[src/rtl/adder_operand_seq.sv]
// Register-file operand sequencer for a registered adder: fetches rs1/rs2 onto A/B,
// waits out the adder latency, then writes Sum back to rd and pulses done.
module adder_operand_seq #(
  parameter int DATA_W    = 8,
  parameter int NREG      = 4,
  parameter int ADDR_W    = 2,
  parameter int ADDER_LAT = 1
) (
  input  logic              clk,
  input  logic              rst_n,
  input  logic              start,
  input  logic [ADDR_W-1:0] rs1,
  input  logic [ADDR_W-1:0] rs2,
  input  logic [ADDR_W-1:0] rd,
  input  logic              ld_en,
  input  logic [ADDR_W-1:0] ld_addr,
  input  logic [DATA_W-1:0] ld_data,
  output logic [DATA_W-1:0] A,
  output logic [DATA_W-1:0] B,
  input  logic [DATA_W-1:0] Sum,
  output logic              busy,
  output logic              done,
  output logic [DATA_W-1:0] result,
  input  logic [ADDR_W-1:0] dbg_addr,
  output logic [DATA_W-1:0] dbg_data,
  output logic [1:0]        dbg_state
);

  localparam int CNT_W = (ADDER_LAT < 2) ? 1 : $clog2(ADDER_LAT + 1);

  typedef enum logic [1:0] {
    IDLE = 2'd0,
    WAIT = 2'd1,
    WB   = 2'd2
  } state_t;

  state_t              state;
  logic [CNT_W-1:0]    cnt;
  logic [ADDR_W-1:0]   rd_lat;
  logic [DATA_W-1:0]   regs [NREG];

  always_ff @(posedge clk or negedge rst_n) begin
    if (!rst_n) begin
      state  <= IDLE;
      cnt    <= '0;
      rd_lat <= '0;
      A      <= '0;
      B      <= '0;
      result <= '0;
      done   <= 1'b0;
      for (int i = 0; i < NREG; i++) regs[i] <= '0;
    end else begin
      done <= 1'b0;
      // The load is scheduled first so a same-index write-back below overrides it.
      if (ld_en) regs[ld_addr] <= ld_data;
      case (state)
        IDLE: begin
          if (start) begin
            rd_lat <= rd;
            A      <= regs[rs1];
            B      <= regs[rs2];
            cnt    <= CNT_W'(ADDER_LAT);
            state  <= WAIT;
          end
        end
        WAIT: begin
          cnt <= cnt - CNT_W'(1);
          if (cnt == CNT_W'(1)) state <= WB;
        end
        WB: begin
          regs[rd_lat] <= Sum;
          result       <= Sum;
          done         <= 1'b1;
          state        <= IDLE;
        end
        default: state <= IDLE;
      endcase
    end
  end

  assign busy      = (state != IDLE);
  assign dbg_data  = regs[dbg_addr];
  assign dbg_state = state;

endmodule

[config.mk]
export PLATFORM = asap7
export DESIGN_NAME = adder_operand_seq
export DESIGN_NICKNAME = d
export VERILOG_FILES = /design/src/rtl/adder_operand_seq.sv
export SDC_FILE = /design/constraint.sdc
export NUM_CORES = 1
export LEC_CHECK = 0
export ABC_AREA = 1
export BUFFER_PORTS_ARGS = -buffer_cell BUFx2_ASAP7_75t_R
export CORE_UTILIZATION = 40
export CORNER = TC
export DETAILED_ROUTE_END_ITERATION = 6
export HOLD_SLACK_MARGIN = 2.0
export PLACE_DENSITY = 0.69
export SLEW_MARGIN = 20
export SYNTH_ARGS = -nofsm -noshare
export SYNTH_HDL_FRONTEND = slang
export SYNTH_SLANG_ARGS = --single-unit
[constraint.sdc]
# times in ps, capacitances in fF
create_clock -name clk -period 490 [get_ports clk]
set_input_delay 98 -clock clk [delete_from_list [all_inputs] [get_ports clk]]
set_output_delay 98 -clock clk [all_outputs]
set_load 1 [all_outputs]
[asap7_excerpts/config.mk]
# From asap7/config.mk (excerpt)
# A value set with ?= is a default, which the design's own settings replace.
export DONT_USE_CELLS          = *x1p*_ASAP7* *xp*_ASAP7*
export DONT_USE_CELLS          += SDF* ICG*
export PLACE_DENSITY ?= 0.60
export MIN_ROUTING_LAYER       ?= M2
export MIN_CLK_ROUTING_LAYER   ?= M4
export MAX_ROUTING_LAYER       ?= M7
[asap7_excerpts/tech.lef]
# From asap7/lef/asap7_tech_1x_201209.lef (excerpt)
LAYER M1
  TYPE ROUTING ;
  DIRECTION VERTICAL ;
  PITCH 0.036 ;
  WIDTH 0.018 ;
END M1
LAYER M2
  TYPE ROUTING ;
  DIRECTION HORIZONTAL ;
  WIDTH 0.018 ;
  PITCH 0.045 0.036 ;
END M2
LAYER M3
  TYPE ROUTING ;
  DIRECTION VERTICAL ;
  PITCH 0.036 ;
  WIDTH 0.018 ;
END M3
LAYER M4
  TYPE ROUTING ;
  DIRECTION HORIZONTAL ;
  PITCH 0.048 ;
  WIDTH 0.024 ;
END M4
LAYER M5
  TYPE ROUTING ;
  DIRECTION VERTICAL ;
  PITCH 0.048 ;
  WIDTH 0.024 ;
END M5
LAYER M6
  TYPE ROUTING ;
  DIRECTION HORIZONTAL ;
  PITCH 0.064 ;
  WIDTH 0.032 ;
END M6
LAYER M7
  TYPE ROUTING ;
  DIRECTION VERTICAL ;
  PITCH 0.064 ;
  WIDTH 0.032 ;
  TYPE ROUTING ;
  DIRECTION VERTICAL ;
END M7
# From asap7/lef/asap7sc7p5t_28_R_1x_220121a.lef (excerpt)
SITE asap7sc7p5t
  CLASS CORE ;
  SIZE 0.054 BY 0.270 ;
END asap7sc7p5t
[asap7_excerpts/setRC.tcl]
# From asap7/setRC.tcl (excerpt)
# Resistance in kohm and capacitance in fF, per um of wire. Final timing uses extracted values instead.
set_layer_rc -layer M2 -resistance 4.62311E-02 -capacitance 1.84542E-01
set_layer_rc -layer M3 -resistance 3.63251E-02 -capacitance 1.53955E-01
set_layer_rc -layer M4 -resistance 2.03083E-02 -capacitance 1.89434E-01
set_layer_rc -layer M5 -resistance 1.93005E-02 -capacitance 1.71593E-01
set_layer_rc -layer M6 -resistance 1.18619E-02 -capacitance 1.76146E-01
set_layer_rc -layer M7 -resistance 1.25311E-02 -capacitance 1.47030E-01
set_wire_rc -signal -resistance 3.23151E-02 -capacitance 1.73323E-01
set_wire_rc -clock -resistance 5.13971E-02 -capacitance 1.44549E-01
[asap7_excerpts/cells.lib]
/* Parts of the Liberty data used for synthesis and timing (excerpt, values as in the source).
   Cells: for some kinds of gate, the type with the most total area after synthesis of run 1. It
   also covers part of the worst setup path after synthesis of run 1. Some of that path's arcs have
   their delay table, in full. Units and nominal conditions, the same in each file, are given once.
   Everything else is left out. */
/* asap7/lib/NLDM/asap7sc7p5t_AO_RVT_TT_nldm_211120.lib.gz */
library (asap7sc7p5t_AO_RVT_TT_nldm_211120) {
  delay_model : table_lookup;
  capacitive_load_unit (1,ff);
  leakage_power_unit : "1pW";
  time_unit : "1ps";
  voltage_unit : "1V";
  input_threshold_pct_fall : 50;
  input_threshold_pct_rise : 50;
  nom_temperature : 25;
  nom_voltage : 0.7;
  output_threshold_pct_fall : 50;
  output_threshold_pct_rise : 50;
  slew_lower_threshold_pct_fall : 10;
  slew_lower_threshold_pct_rise : 10;
  slew_upper_threshold_pct_fall : 90;
  slew_upper_threshold_pct_rise : 90;
  operating_conditions (PVT_0P7V_25C) {
    process : 1;
    temperature : 25;
    voltage : 0.7;
  }
  lu_table_template (delay_template_7x7_x1) {
    variable_1 : input_net_transition;
    variable_2 : total_output_net_capacitance;
  }
  cell (AO21x1_ASAP7_75t_R) {
    area : 0.08748;
    leakage_power () {
      value : 121.333;
    }
    pin (Y) {
      direction : output;
      function : "(A1 * A2) + (B)";
      max_capacitance : 46.08;
      timing () {
        related_pin : "A1";
        timing_sense : positive_unate;
        timing_type : combinational;
        cell_fall (delay_template_7x7_x1) {
          index_1 ("5, 10, 20, 40, 80, 160, 320");
          index_2 ("0.72, 1.44, 2.88, 5.76, 11.52, 23.04, 46.08");
          values ( \
            "19.7031, 22.7409, 27.9998, 37.6705, 56.4655, 93.8288, 168.438", \
            "21.1685, 24.2102, 29.479, 39.152, 57.9507, 95.3155, 169.927", \
            "24.4273, 27.4572, 32.7291, 42.4191, 61.2048, 98.5724, 173.187", \
            "29.9196, 33.0527, 38.3962, 48.1216, 66.9248, 104.294, 178.916", \
            "37.4254, 40.6912, 46.1233, 55.9614, 74.99, 112.415, 187.007", \
            "47.9508, 51.4268, 57.055, 66.9553, 86.0345, 123.617, 198.318", \
            "62.997, 66.9094, 72.9047, 83.1086, 101.932, 139.464, 214.216" \
          );
        }
      }
    }
    pin (A1) {
      direction : input;
      capacitance : 0.556025;
    }
    pin (A2) {
      direction : input;
      capacitance : 0.57002;
    }
    pin (B) {
      direction : input;
      capacitance : 0.570737;
    }
  }
}
/* asap7/lib/NLDM/asap7sc7p5t_INVBUF_RVT_TT_nldm_220122.lib.gz */
library (asap7sc7p5t_INVBUF_RVT_TT_nldm_211120) {
  lu_table_template (delay_template_7x7_x1) {
    variable_1 : input_net_transition;
    variable_2 : total_output_net_capacitance;
  }
  cell (BUFx2_ASAP7_75t_R) {
    area : 0.0729;
    pin (Y) {
      direction : output;
      function : "A";
      max_capacitance : 92.16;
      timing () {
        related_pin : "A";
        timing_sense : positive_unate;
        timing_type : combinational;
        cell_fall (delay_template_7x7_x1) {
          index_1 ("5, 10, 20, 40, 80, 160, 320");
          index_2 ("1.44, 2.88, 5.76, 11.52, 23.04, 46.08, 92.16");
          values ( \
            "18.469, 21.5177, 26.7805, 36.4587, 55.2937, 92.8053, 167.651", \
            "20.1543, 23.2247, 28.4881, 38.1668, 57.0363, 94.5265, 169.396", \
            "23.8343, 26.8191, 32.0155, 41.7962, 60.6564, 98.2173, 173.081", \
            "30.2713, 33.4216, 38.7057, 48.4234, 67.1997, 104.667, 179.54", \
            "39.1506, 42.5447, 48.1008, 57.9234, 76.8625, 114.324, 189.127", \
            "51.4428, 55.2048, 61.1634, 71.2342, 90.1515, 127.804, 202.553", \
            "67.8243, 72.1925, 78.8022, 89.4095, 108.375, 145.638, 220.33" \
          );
        }
      }
    }
    pin (A) {
      direction : input;
      capacitance : 0.534279;
    }
  }
  cell (INVx1_ASAP7_75t_R) {
    area : 0.04374;
    leakage_power () {
      value : 51.1588;
    }
    pin (Y) {
      direction : output;
      function : "!A";
      max_capacitance : 46.08;
    }
    pin (A) {
      direction : input;
      capacitance : 0.619928;
    }
  }
}
/* asap7/lib/NLDM/asap7sc7p5t_SEQ_RVT_TT_nldm_220123.lib */
library (asap7sc7p5t_SEQ_RVT_TT_nldm_220123) {
  cell (DFFASRHQNx1_ASAP7_75t_R) {
    area : 0.37908;
    leakage_power () {
      value : 288.555;
    }
    pin (QN) {
      direction : output;
      function : "IQN";
      max_capacitance : 46.08;
    }
    pin (CLK) {
      direction : input;
      capacitance : 0.462899;
    }
    pin (D) {
      direction : input;
      capacitance : 0.561679;
    }
    pin (RESETN) {
      direction : input;
      capacitance : 0.73979;
    }
    pin (SETN) {
      direction : input;
      capacitance : 1.07945;
    }
    ff (IQN,IQNN) {
      clear : "!SETN";
      clocked_on : "CLK";
      next_state : "!D";
      preset : "!RESETN";
    }
  }
}
/* asap7/lib/NLDM/asap7sc7p5t_SIMPLE_RVT_TT_nldm_211120.lib.gz */
library (asap7sc7p5t_SIMPLE_RVT_TT_nldm_211120) {
  cell (NAND3x1_ASAP7_75t_R) {
    area : 0.16038;
    leakage_power () {
      value : 116.986;
    }
    pin (Y) {
      direction : output;
      function : "(!A) + (!B) + (!C)";
      max_capacitance : 46.08;
    }
    pin (A) {
      direction : input;
      capacitance : 1.29358;
    }
    pin (B) {
      direction : input;
      capacitance : 1.26033;
    }
    pin (C) {
      direction : input;
      capacitance : 1.208;
    }
  }
  cell (NOR2x1_ASAP7_75t_R) {
    area : 0.08748;
    leakage_power () {
      value : 82.0628;
    }
    pin (Y) {
      direction : output;
      function : "(!A * !B)";
      max_capacitance : 46.08;
    }
    pin (A) {
      direction : input;
      capacitance : 1.00136;
    }
    pin (B) {
      direction : input;
      capacitance : 1.01718;
    }
  }
}
* Use of the excerpt's cells after synthesis of run 1
Instances and area:
- DFFASRHQNx1 | count 62, area 23.503 sq um
- AO21x1 | count 92, area 8.048 sq um
- NAND3x1 | count 32, area 5.132 sq um
- NOR2x1 | count 53, area 4.636 sq um
- INVx1 | count 77, area 3.368 sq um
- BUFx2 | count 17, area 1.239 sq um
- other types (18) | count 178, area 19.231 sq um
- all cells | count 511, area 65.158 sq um

* Slew, load and delay along the worst setup path after synthesis of run 1
Ideal clock, no wire load.
Launch: path type in2out, input arrival 98.0 ps
Arcs:
- BUFx2 | timing arc A->Y, edge in and out rise->rise, slew at the input 0.0 ps, load 4.57 fF, arc delay 22.3 ps, output arrival 120.3 ps
- INVx1 | timing arc A->Y, edge in and out rise->fall, slew at the input 23.9 ps, load 3.82 fF, arc delay 22.7 ps, output arrival 143.0 ps
- BUFx2 | timing arc A->Y, edge in and out fall->fall, slew at the input 29.7 ps, load 5.65 fF, arc delay 35.1 ps, output arrival 178.0 ps
- AO21x1 | timing arc A1->Y, edge in and out fall->fall, slew at the input 23.6 ps, load 0.57 fF, arc delay 24.8 ps, output arrival 202.8 ps
- AO21x1 | timing arc B->Y, edge in and out fall->fall, slew at the input 9.5 ps, load 0.99 fF, arc delay 23.1 ps, output arrival 225.9 ps
- NAND2x1 | timing arc B->Y, edge in and out fall->rise, slew at the input 12.2 ps, load 1.00 fF, arc delay 12.0 ps, output arrival 237.9 ps
At the end point: arrival 237.9 ps, required time 392.0 ps, slack 154.1 ps

==> results of run 1 <==
[cell families (layout without fill, tap and decap cells)]
kind of cell / count (synthesis) / after routing / share of synthesized area [%]
AND/OR/NAND/NOR: 164 / 164 / 26.65
AO/OA/AOI/OAI: 173 / 173 / 27.21
other: 1 / 62 / 0.06713
buffers and inverters: 111 / 167 / 10.00
flip-flops: 62 / 62 / 36.07
[power groups by stage]
stage                     Combinational [W]  Sequential [W]  Clock [W]
after global routing               0.000459        0.000344   0.000123
final                              0.000433        0.000339   0.000116
after CTS                          0.000436        0.000338   0.000118
after floorplan                    0.000372        0.000314          0
after detailed placement           0.000433        0.000343          0
after global placement             0.000428        0.000342          0
[state kept, by name, indices dropped and copies added, names as in the netlist]
signal	count
rd_lat	2
result	8
regs	32
dbg_state	2
done	1
cnt	1
A	8
B	8
[layout make-up]
cell class / count / share of cell area [%]
multi-input cells: 337 / 47.04
flip-flops and latches: 62 / 31.50
repair buffers: 69 / 6.820
inverters: 82 / 5.003
tie cells: 62 / 3.635
well taps: 92 / 3.596
clock buffers: 14 / 2.208
clock inverters: 2 / 0.1954
[cells in the final DEF (no fill, tap or decap), drive strengths merged]
cell type,n
NOR3,1
OAI21,24
AND2,8
TIEHI,62
DFFASRHQN,62
NAND3,33
AOI21,49
NOR2,57
BUF,83
AOI22,8
INV,84
AO21,92
NAND2,53
AND3,12
[worst max-delay path: cells and delay by family]
family | cells | cell delay (ps)
AO/OA/AOI/OAI | 2 | 64
buffers and inverters | 3 | 117
AND/OR/NAND/NOR | 1 | 13
[synth_stat cells]
cell	number
INVx4	2
BUFx3	5
NAND2x1	50
NAND3x2	1
AO21x1	92
AOI22x1	8
NAND2x2	3
AOI21x1	49
TIEHIx1	1
NOR3x1	1
AND3x1	12
BUFx12f	1
OAI21x1	24
BUFx2	17
DFFASRHQNx1	62
NOR2x2	4
INVx1	77
BUFx4f	1
NOR2x1	53
AND2x2	8
INVx2	2
NAND3x1	32
INVx3	1
BUFx6f	5
[stage by stage]
step	cells	util (%)	total power [W]	instance area, um2	hold WS, ps
2_1_floorplan	572	-	0.0006859	67.83	66.81
3_3_place_gp	704	46.20	0.0007703	72.81	67.66
3_5_place_dp	704	46.20	0.0007762	72.81	69.98
4_1_cts	720	47.34	0.0008918	74.61	51.62
5_1_grt	720	47.34	0.0009254	74.61	48.29
6_report	720	47.34	0.0008876	74.61	53.65
[final timing paths]
| kind | startpoint | to | slack [ps] | cells past startpoint |
|---|---|---|---|---|
| max | dbg_addr[0] | dbg_data[7] | 98 | 6 |
| min | rd[0] | rd_lat[0] | 54 | 2 |
| max reg2reg | rd_lat[0] | regs[22] | 147 | 5 |
| min reg2reg | B[7] | B[7] | 70 | 3 |
| max in group asynchronous | rst_n | regs[11] | 296 | 2 |
| min in group asynchronous | rst_n | cnt | 58 | 1 |
[routing by layer]
layer	vias to the layer above	wire length, um	GRT usage [%]	share of wire, %
M7	-	0	0	0
M6	0	0	0	0
M5	0	34	1.787	2.3
M4	44	139	3.357	9.5
M3	252	703	16.65	48
M2	2663	582	19.50	40
M1	1812	-	-	-
==> flow_summary.json, run 1 <==
{
  "period_share_pct": 80.04,
  "die-height_um": 14.76,
  "drv_slew": 0,
  "synth_area_leaders": "DFFASRHQNx1 36%, AO21x1 12%, AOI21x1 8.8%",
  "area_delta_synth_final_pct": 14.50,
  "seq_area_frac_synth_pct": 36.07,
  "max-vdd-ir-drop_mv": 2.538,
  "grt_pass1_wl_um": 2284,
  "layout-drive-gt1-share_pct": 16.88,
  "wl_per_cell_um": 2.026,
  "setup_ws_ps": 97.83,
  "ant_nets": 0,
  "p_switching_w": 0.0003846,
  "syn_area_per_cell_um2": 0.1275,
  "cts_setup_buffers": 0,
  "max-clock-path-buffers": 2,
  "skew_ps": 3.945,
  "critical_path_required_ps": 392,
  "cpPeakStageDelay_ps": 60,
  "grt_pass1_vias": 4419,
  "portBuffers": 65,
  "clk_pin_slew_worst_paths_ps": 21,
  "cts_max_level": 3,
  "path_cells": "BUFx2 > INVx1 > AO21x1 > AO21x1 > NAND2x1 > BUFx2",
  "pwr-share-seq_pct": 38.2,
  "end_kind": "primary output",
  "cellPowerDensity_nw_per_um2": 11900,
  "seq_area_um2": 23.50,
  "cp-start-kind": "input port",
  "cts_buffers": 9,
  "grt-ovfl-total": 0,
  "die_w_um": 14.76,
  "hpwl_um": 1126,
  "worst_slew_pin_slew_ps": 221.1,
  "numClockSinks": 62,
  "status": "complete, no violations",
  "period_needed_ps": 392.2,
  "finalHoldViolations": 0,
  "hp-class": "in -> reg",
  "ys_types": 24,
  "post-synth-top-area-cell": "DFFASRHQNx1",
  "hold_buffers": 0,
  "worst_path_max_delay_cell": "INVx1",
  "clk_latency_ps": 63,
  "yosys_warnings": 1,
  "path_max_fanout": 17,
  "leakagePower_nw": 46.65,
  "cp.arrival_ps": 294,
  "synth_top_area_share_pct": 36.07,
  "drt-total-wl_um": 1459,
  "comb_power_share_pct": 48.7,
  "syn_area_um2": 65.16,
  "drt_pass1_iterations": 4,
  "clkPwrFrac_pct": 13.0,
  "cts_resized": 0,
  "max-cap-violations": 0,
  "fillCellCount": 845,
  "finalSetupViolCount": 0,
  "die-area_um2": 217.9,
  "start_util_pct": 41.34,
  "cts_tree": "built",
  "rows": 46,
  "gp_congestion": 0.5845,
  "synthCells": 511,
  "route.vias.total": 4771,
  "intPower_w": 0.0005029,
  "finalSetupTns_ps": 0,
  "cts_root_buffer": "BUFx4",
  "coreArea_um2": 157.6,
  "synth-seq-cells": 62,
  "layout.nets": 653,
  "ios": 66,
  "multi_input_area_um2": 35.09,
  "drcViolationCount": 0,
  "drtIter0Drc": 91,
  "slew_headroom_pct": 30.92,
  "viasPerCell": 6.626,
  "grt_max_degree": 45,
  "insertedDiodeCount": 0,
  "switching_share_pct": 43.33,
  "max_clock_freq_mhz": 2550,
  "rsz0062_at_grt": "false",
  "critPathKind": "in -> out",
  "post-place-ws_ps": 99.46,
  "grt_usage_pct": 8.454
}
Note: power is estimated with default switching activity, not from simulation.
==> run 2: changes to the inputs <==
==> constraint.sdc (replaced) <==
# times in ps, capacitances in fF
create_clock -name clk -period 402 [get_ports clk]
set_input_delay 80.4 -clock clk [delete_from_list [all_inputs] [get_ports clk]]
set_output_delay 80.4 -clock clk [all_outputs]
set_load 1 [all_outputs]
==> flow_summary.json, run 2 (synthesis gave the netlist of run 1 again) <==
{
  "finalHoldViolations": 0,
  "drcViolationCount": 0,
  "slew_headroom_pct": 38.78,
  "drt-total-wl_um": 1485,
  "seq_area_um2": 23.50,
  "status": "complete, no violations",
  "path_cells": "BUFx2 > INVx1 > AO21x1 > AO21x1 > NAND2x1 > BUFx2",
  "cp.arrival_ps": 280,
  "clk_latency_ps": 62,
  "grt_pass1_wl_um": 2358,
  "fillCellCount": 863,
  "intPower_w": 0.0006171,
  "end_kind": "primary output",
  "timing.rr.end": "regs[18]",
  "wl_per_cell_um": 2.054,
  "grt-ovfl-total": 0,
  "cts_resized": 0,
  "dpl-instance-area_um2": 73.22,
  "hold_buffers": 0,
  "cp_num_buf_inv": 3,
  "drtIter0Drc": 75,
  "cellPowerDensity_nw_per_um2": 14480,
  "wl_m3_um": 728,
  "multi_input_area_um2": 35.09,
  "wl_m4_um": 146,
  "period_share_pct": 89.59,
  "die_w_um": 14.76,
  "layout.nets": 657,
  "max_clock_freq_mhz": 2777,
  "max-vdd-ir-drop_mv": 3.088,
  "max-clock-path-buffers": 2,
  "layout-drive-gt1-share_pct": 17.27,
  "leakagePower_nw": 47.45,
  "finalSetupViolCount": 0,
  "wl_m2_um": 575,
  "viasPerCell": 6.636,
  "cpPeakStageDelay_ps": 60,
  "grt_usage_pct": 8.729,
  "r2r_start": "dbg_state[0]",
  "cts_setup_buffers": 0,
  "worst_path_max_delay_cell": "INVx1",
  "min_from": "rd[1]",
  "period_needed_ps": 360.1,
  "worstHoldPathCells": 2,
  "power.total_w": 0.001086,
  "clk_pin_slew_worst_paths_ps": 20,
  "rsz0062_at_grt": "false",
  "clkPwrFrac_pct": 12.9,
  "comb_power_share_pct": 49.8,
  "post-place-ws_ps": 45.60,
  "worst_slew_pin_slew_ps": 195.9,
  "critical_path_required_ps": 322,
  "route.vias.total": 4798,
  "coreArea_um2": 157.6,
  "r2r_cells": 6,
  "ios": 66,
  "switching_share_pct": 43.15,
  "drt_pass1_iterations": 4,
  "whs_ps": 37.22,
  "area_delta_synth_final_pct": 15.08,
  "hp-class": "in -> reg",
  "start_util_pct": 41.34,
  "cp-start-kind": "input port",
  "cts_root_buffer": "BUFx4",
  "pwr-share-seq_pct": 37.3,
  "path_delay_family": "buffers and inverters",
  "finalSetupTns_ps": 0,
  "cts_tree": "built",
  "cts_buffers": 9,
  "final_area_um2": 74.98,
  "grt_pass1_vias": 4501,
  "critPathKind": "in -> out",
  "die-area_um2": 217.9,
  "ff2ff_setup_slack_ps": 111,
  "setup_ws_ps": 41.86,
  "grt_max_degree": 63,
  "die-height_um": 14.76,
  "numClockSinks": 62,
  "path_max_fanout": 17,
  "hpwl_um": 1138,
  "drv_slew": 0,
  "cts_max_level": 3,
  "final_common_cell": "AO21x1",
  "largest_register_ffs": 32,
  "ant_nets": 0,
  "portBuffers": 65,
  "whs_endpoint": "rd_lat[1]",
  "rows": 46,
  "max-cap-violations": 0,
  "skew_ps": 3.303,
  "gp_congestion": 0.5798,
  "final_cell_mix": "92 x AO21x1, 77 x INVx1, 67 x BUFx2",
  "p_switching_w": 0.0004685,
  "insertedDiodeCount": 0,
  "largest-register": "regs"
}
run 2: cell type report:
class	count	share of cell area (%)
clock buffer	15	2.353
inverter	82	4.978
multi-input combinational	337	46.80
sequential	62	31.34
tap	92	3.578
tie	62	3.617
timing repair buffer	73	7.330
run 2: how the worst max path moves through the flow:
stage	depth (start not counted)	slack (ps)	startpoint	to
6_report	6	42	dbg_addr[0]	dbg_data[3]
5_1_grt	6	34	dbg_addr[0]	dbg_data[3]
4_1_cts	6	46	dbg_addr[0]	dbg_data[3]
3_5_place_dp	6	46	dbg_addr[0]	dbg_data[3]
3_3_place_gp	6	56	dbg_addr[0]	dbg_data[3]
2_1_floorplan	6	101	dbg_addr[0]	dbg_data[5]
run 2: power by group through the flow:
| stage | combinational [W] | clock, W | sequential (W) |
|---|---|---|---|
| final | 0.000541 | 0.000140 | 0.000405 |
| after global routing | 0.000573 | 0.000147 | 0.000411 |
| after CTS | 0.000544 | 0.000142 | 0.000404 |
| after detailed placement | 0.000541 | 0 | 0.000410 |
| after global placement | 0.000534 | 0 | 0.000408 |
| after floorplan | 0.000453 | 0 | 0.000383 |
run 2: metal layers:
metal,track usage (%),part of all wire (%),up-vias
M1,-,-,1819
M2,20.35,39,2661
M3,17.18,49,280
M4,3.320,9.8,38
M5,1.787,2.4,0
M6,0,0,0
M7,0,0,-
run 2: stage by stage:
step / cells / util, %
after global routing: 723 / 47.58
after CTS: 723 / 47.58
after floorplan: 572 / -
after global placement: 708 / 46.46
final: 723 / 47.58
after detailed placement: 708 / 46.46
==> run 3: changes to the inputs <==
--- a/config.mk
+++ b/config.mk
@@ -9,6 +9,7 @@
 export BUFFER_PORTS_ARGS = -buffer_cell BUFx2_ASAP7_75t_R
 export CORE_UTILIZATION = 40
 export CORNER = TC
+export CTS_BUF_LIST = BUFx8_ASAP7_75t_R BUFx16f_ASAP7_75t_R
 export DETAILED_ROUTE_END_ITERATION = 6
 export HOLD_SLACK_MARGIN = 2.0
 export PLACE_DENSITY = 0.69
==> flow_summary.json, run 3 (synthesis gave the netlist of run 1 again) <==
{
  "cts_buffers": 9,
  "die-height_um": 14.76,
  "worst_path_max_delay_cell": "INVx1",
  "drv_slew": 0,
  "grt_pass1_vias": 4504,
  "path_delay_family": "buffers and inverters",
  "cpPeakStageDelay_ps": 60,
  "max-cap-violations": 0,
  "slew_headroom_pct": 36.84,
  "rsz0062_at_grt": "false",
  "whs_ps": 47.60,
  "worst_slew_pin_slew_ps": 202.1,
  "drtIter0Drc": 58,
  "grt-ovfl-total": 0,
  "ant_nets": 0,
  "viasPerCell": 6.622,
  "die_w_um": 14.76,
  "wl_per_cell_um": 2.055,
  "critPathKind": "in -> out",
  "cp_num_cells": 6,
  "period_needed_ps": 360.3,
  "setup_ws_ps": 41.73,
  "rows": 46,
  "route.vias.total": 4788,
  "fillCellCount": 850,
  "grt_pass1_wl_um": 2360,
  "path_max_fanout": 17,
  "end_kind": "primary output",
  "grt_max_degree": 63,
  "final_cell_mix": "92 x AO21x1, 79 x INVx1, 65 x BUFx2",
  "cp-startpoint": "dbg_addr[0]",
  "cts_root_buffer": "BUFx8",
  "r2r_cells": 6,
  "portBuffers": 65,
  "timing.rr.end": "regs[18]",
  "largest-register": "regs",
  "hpwl_um": 1138,
  "status": "complete, no violations",
  "drt_pass1_iterations": 3,
  "max-vdd-ir-drop_mv": 3.979,
  "coreArea_um2": 157.6,
  "max-clock-path-buffers": 2,
  "finalHoldViolations": 0,
  "drcViolationCount": 0,
  "path_cells": "BUFx2 > INVx1 > AO21x1 > AO21x1 > NAND2x1 > BUFx2",
  "cts_max_level": 3,
  "leakagePower_nw": 48.44,
  "largest_register_ffs": 32,
  "hold_buffers": 0,
  "post-place-ws_ps": 45.60,
  "r2r_start": "dbg_state[0]",
  "grt_usage_pct": 8.765,
  "seq_area_um2": 23.50,
  "drt-total-wl_um": 1486,
  "finalSetupTns_ps": 0,
  "ios": 66,
  "clk_pin_slew_worst_paths_ps": 14,
  "max_clock_freq_mhz": 2776,
  "multi_input_area_um2": 35.09,
  "layout-drive-gt1-share_pct": 16.96,
  "critPathCapture": "dbg_data[3]",
  "skew_ps": 3.699,
  "insertedDiodeCount": 0,
  "clk_latency_ps": 54,
  "gp_congestion": 0.5798,
  "layout.nets": 657,
  "final_common_cell": "AO21x1",
  "cp_num_buf_inv": 3,
  "cts_setup_buffers": 0,
  "cp-start-kind": "input port",
  "cellPowerDensity_nw_per_um2": 14850,
  "cts_resized": 0,
  "finalSetupViolCount": 0,
  "start_util_pct": 41.34,
  "critical_path_required_ps": 322,
  "ff2ff_setup_slack_ps": 112,
  "area_delta_synth_final_pct": 16.00,
  "cts_tree": "built",
  "hp-class": "in -> reg",
  "numClockSinks": 62,
  "period_share_pct": 89.62,
  "cp.arrival_ps": 280,
  "die-area_um2": 217.9
}
==> run 3: through the flow <==
| step | cell area [um2] | total power, W | instances | util (%) |
|---|---|---|---|---|
| after floorplan | 67.83 | 0.0008361 | 572 | - |
| after global placement | 73.22 | 0.0009425 | 708 | 46.46 |
| after detailed placement | 73.22 | 0.0009512 | 708 | 46.46 |
| after CTS | 75.58 | 0.001127 | 723 | 47.96 |
| after global routing | 75.58 | 0.001168 | 723 | 47.96 |
| final | 75.58 | 0.001122 | 723 | 47.96 |
==> run 3: cell type report <==
type	instances	share of cell area, %
multi-input cells	337	46.43
flip-flops and latches	62	31.10
repair buffers	73	7.272
inverters	82	4.938
tie cells	62	3.588
well taps	92	3.549
clock buffers	13	3.009
clock inverters	2	0.1157
==> run 3: report_power, final <==
| part | internal (W) | switching (W) |
|---|---|---|
| registers | 0.000320 | 0.0000870 |
| clock network | 0.000109 | 0.0000656 |
| logic | 0.000221 | 0.000319 |
| total | 0.000650 | 0.000472 |
==> run 3: worst min path at each step <==
stage | startpoint | to | slack (ps) | cells past startpoint
finish | rd[1] | rd_lat[1] | 48 | 2
global route | rd[1] | rd_lat[1] | 45 | 2
CTS | rd[1] | rd_lat[1] | 47 | 2
detailed placement | result[3] | result[3] | 70 | 2
global placement | cnt | dbg_state[1] | 68 | 2
floorplan | rst_n | A[0] | 59 | 0
==> run 3: worst register-to-register path: stages, from the launching register on <==
cell,delay (ps)
DFFASRHQNx1,90
INVx4,24
NOR2x2,22
NAND2x2,65
INVx3,42
AOI21x1,28
OAI21x1,12
==> run 3: routing by layer <==
metal	wire (um)	track usage, %	up-vias
M7	0	0	-
M6	0	0	0
M5	39	2.133	0
M4	138	3.099	38
M3	729	17.25	269
M2	579	20.35	2662
M1	-	-	1819
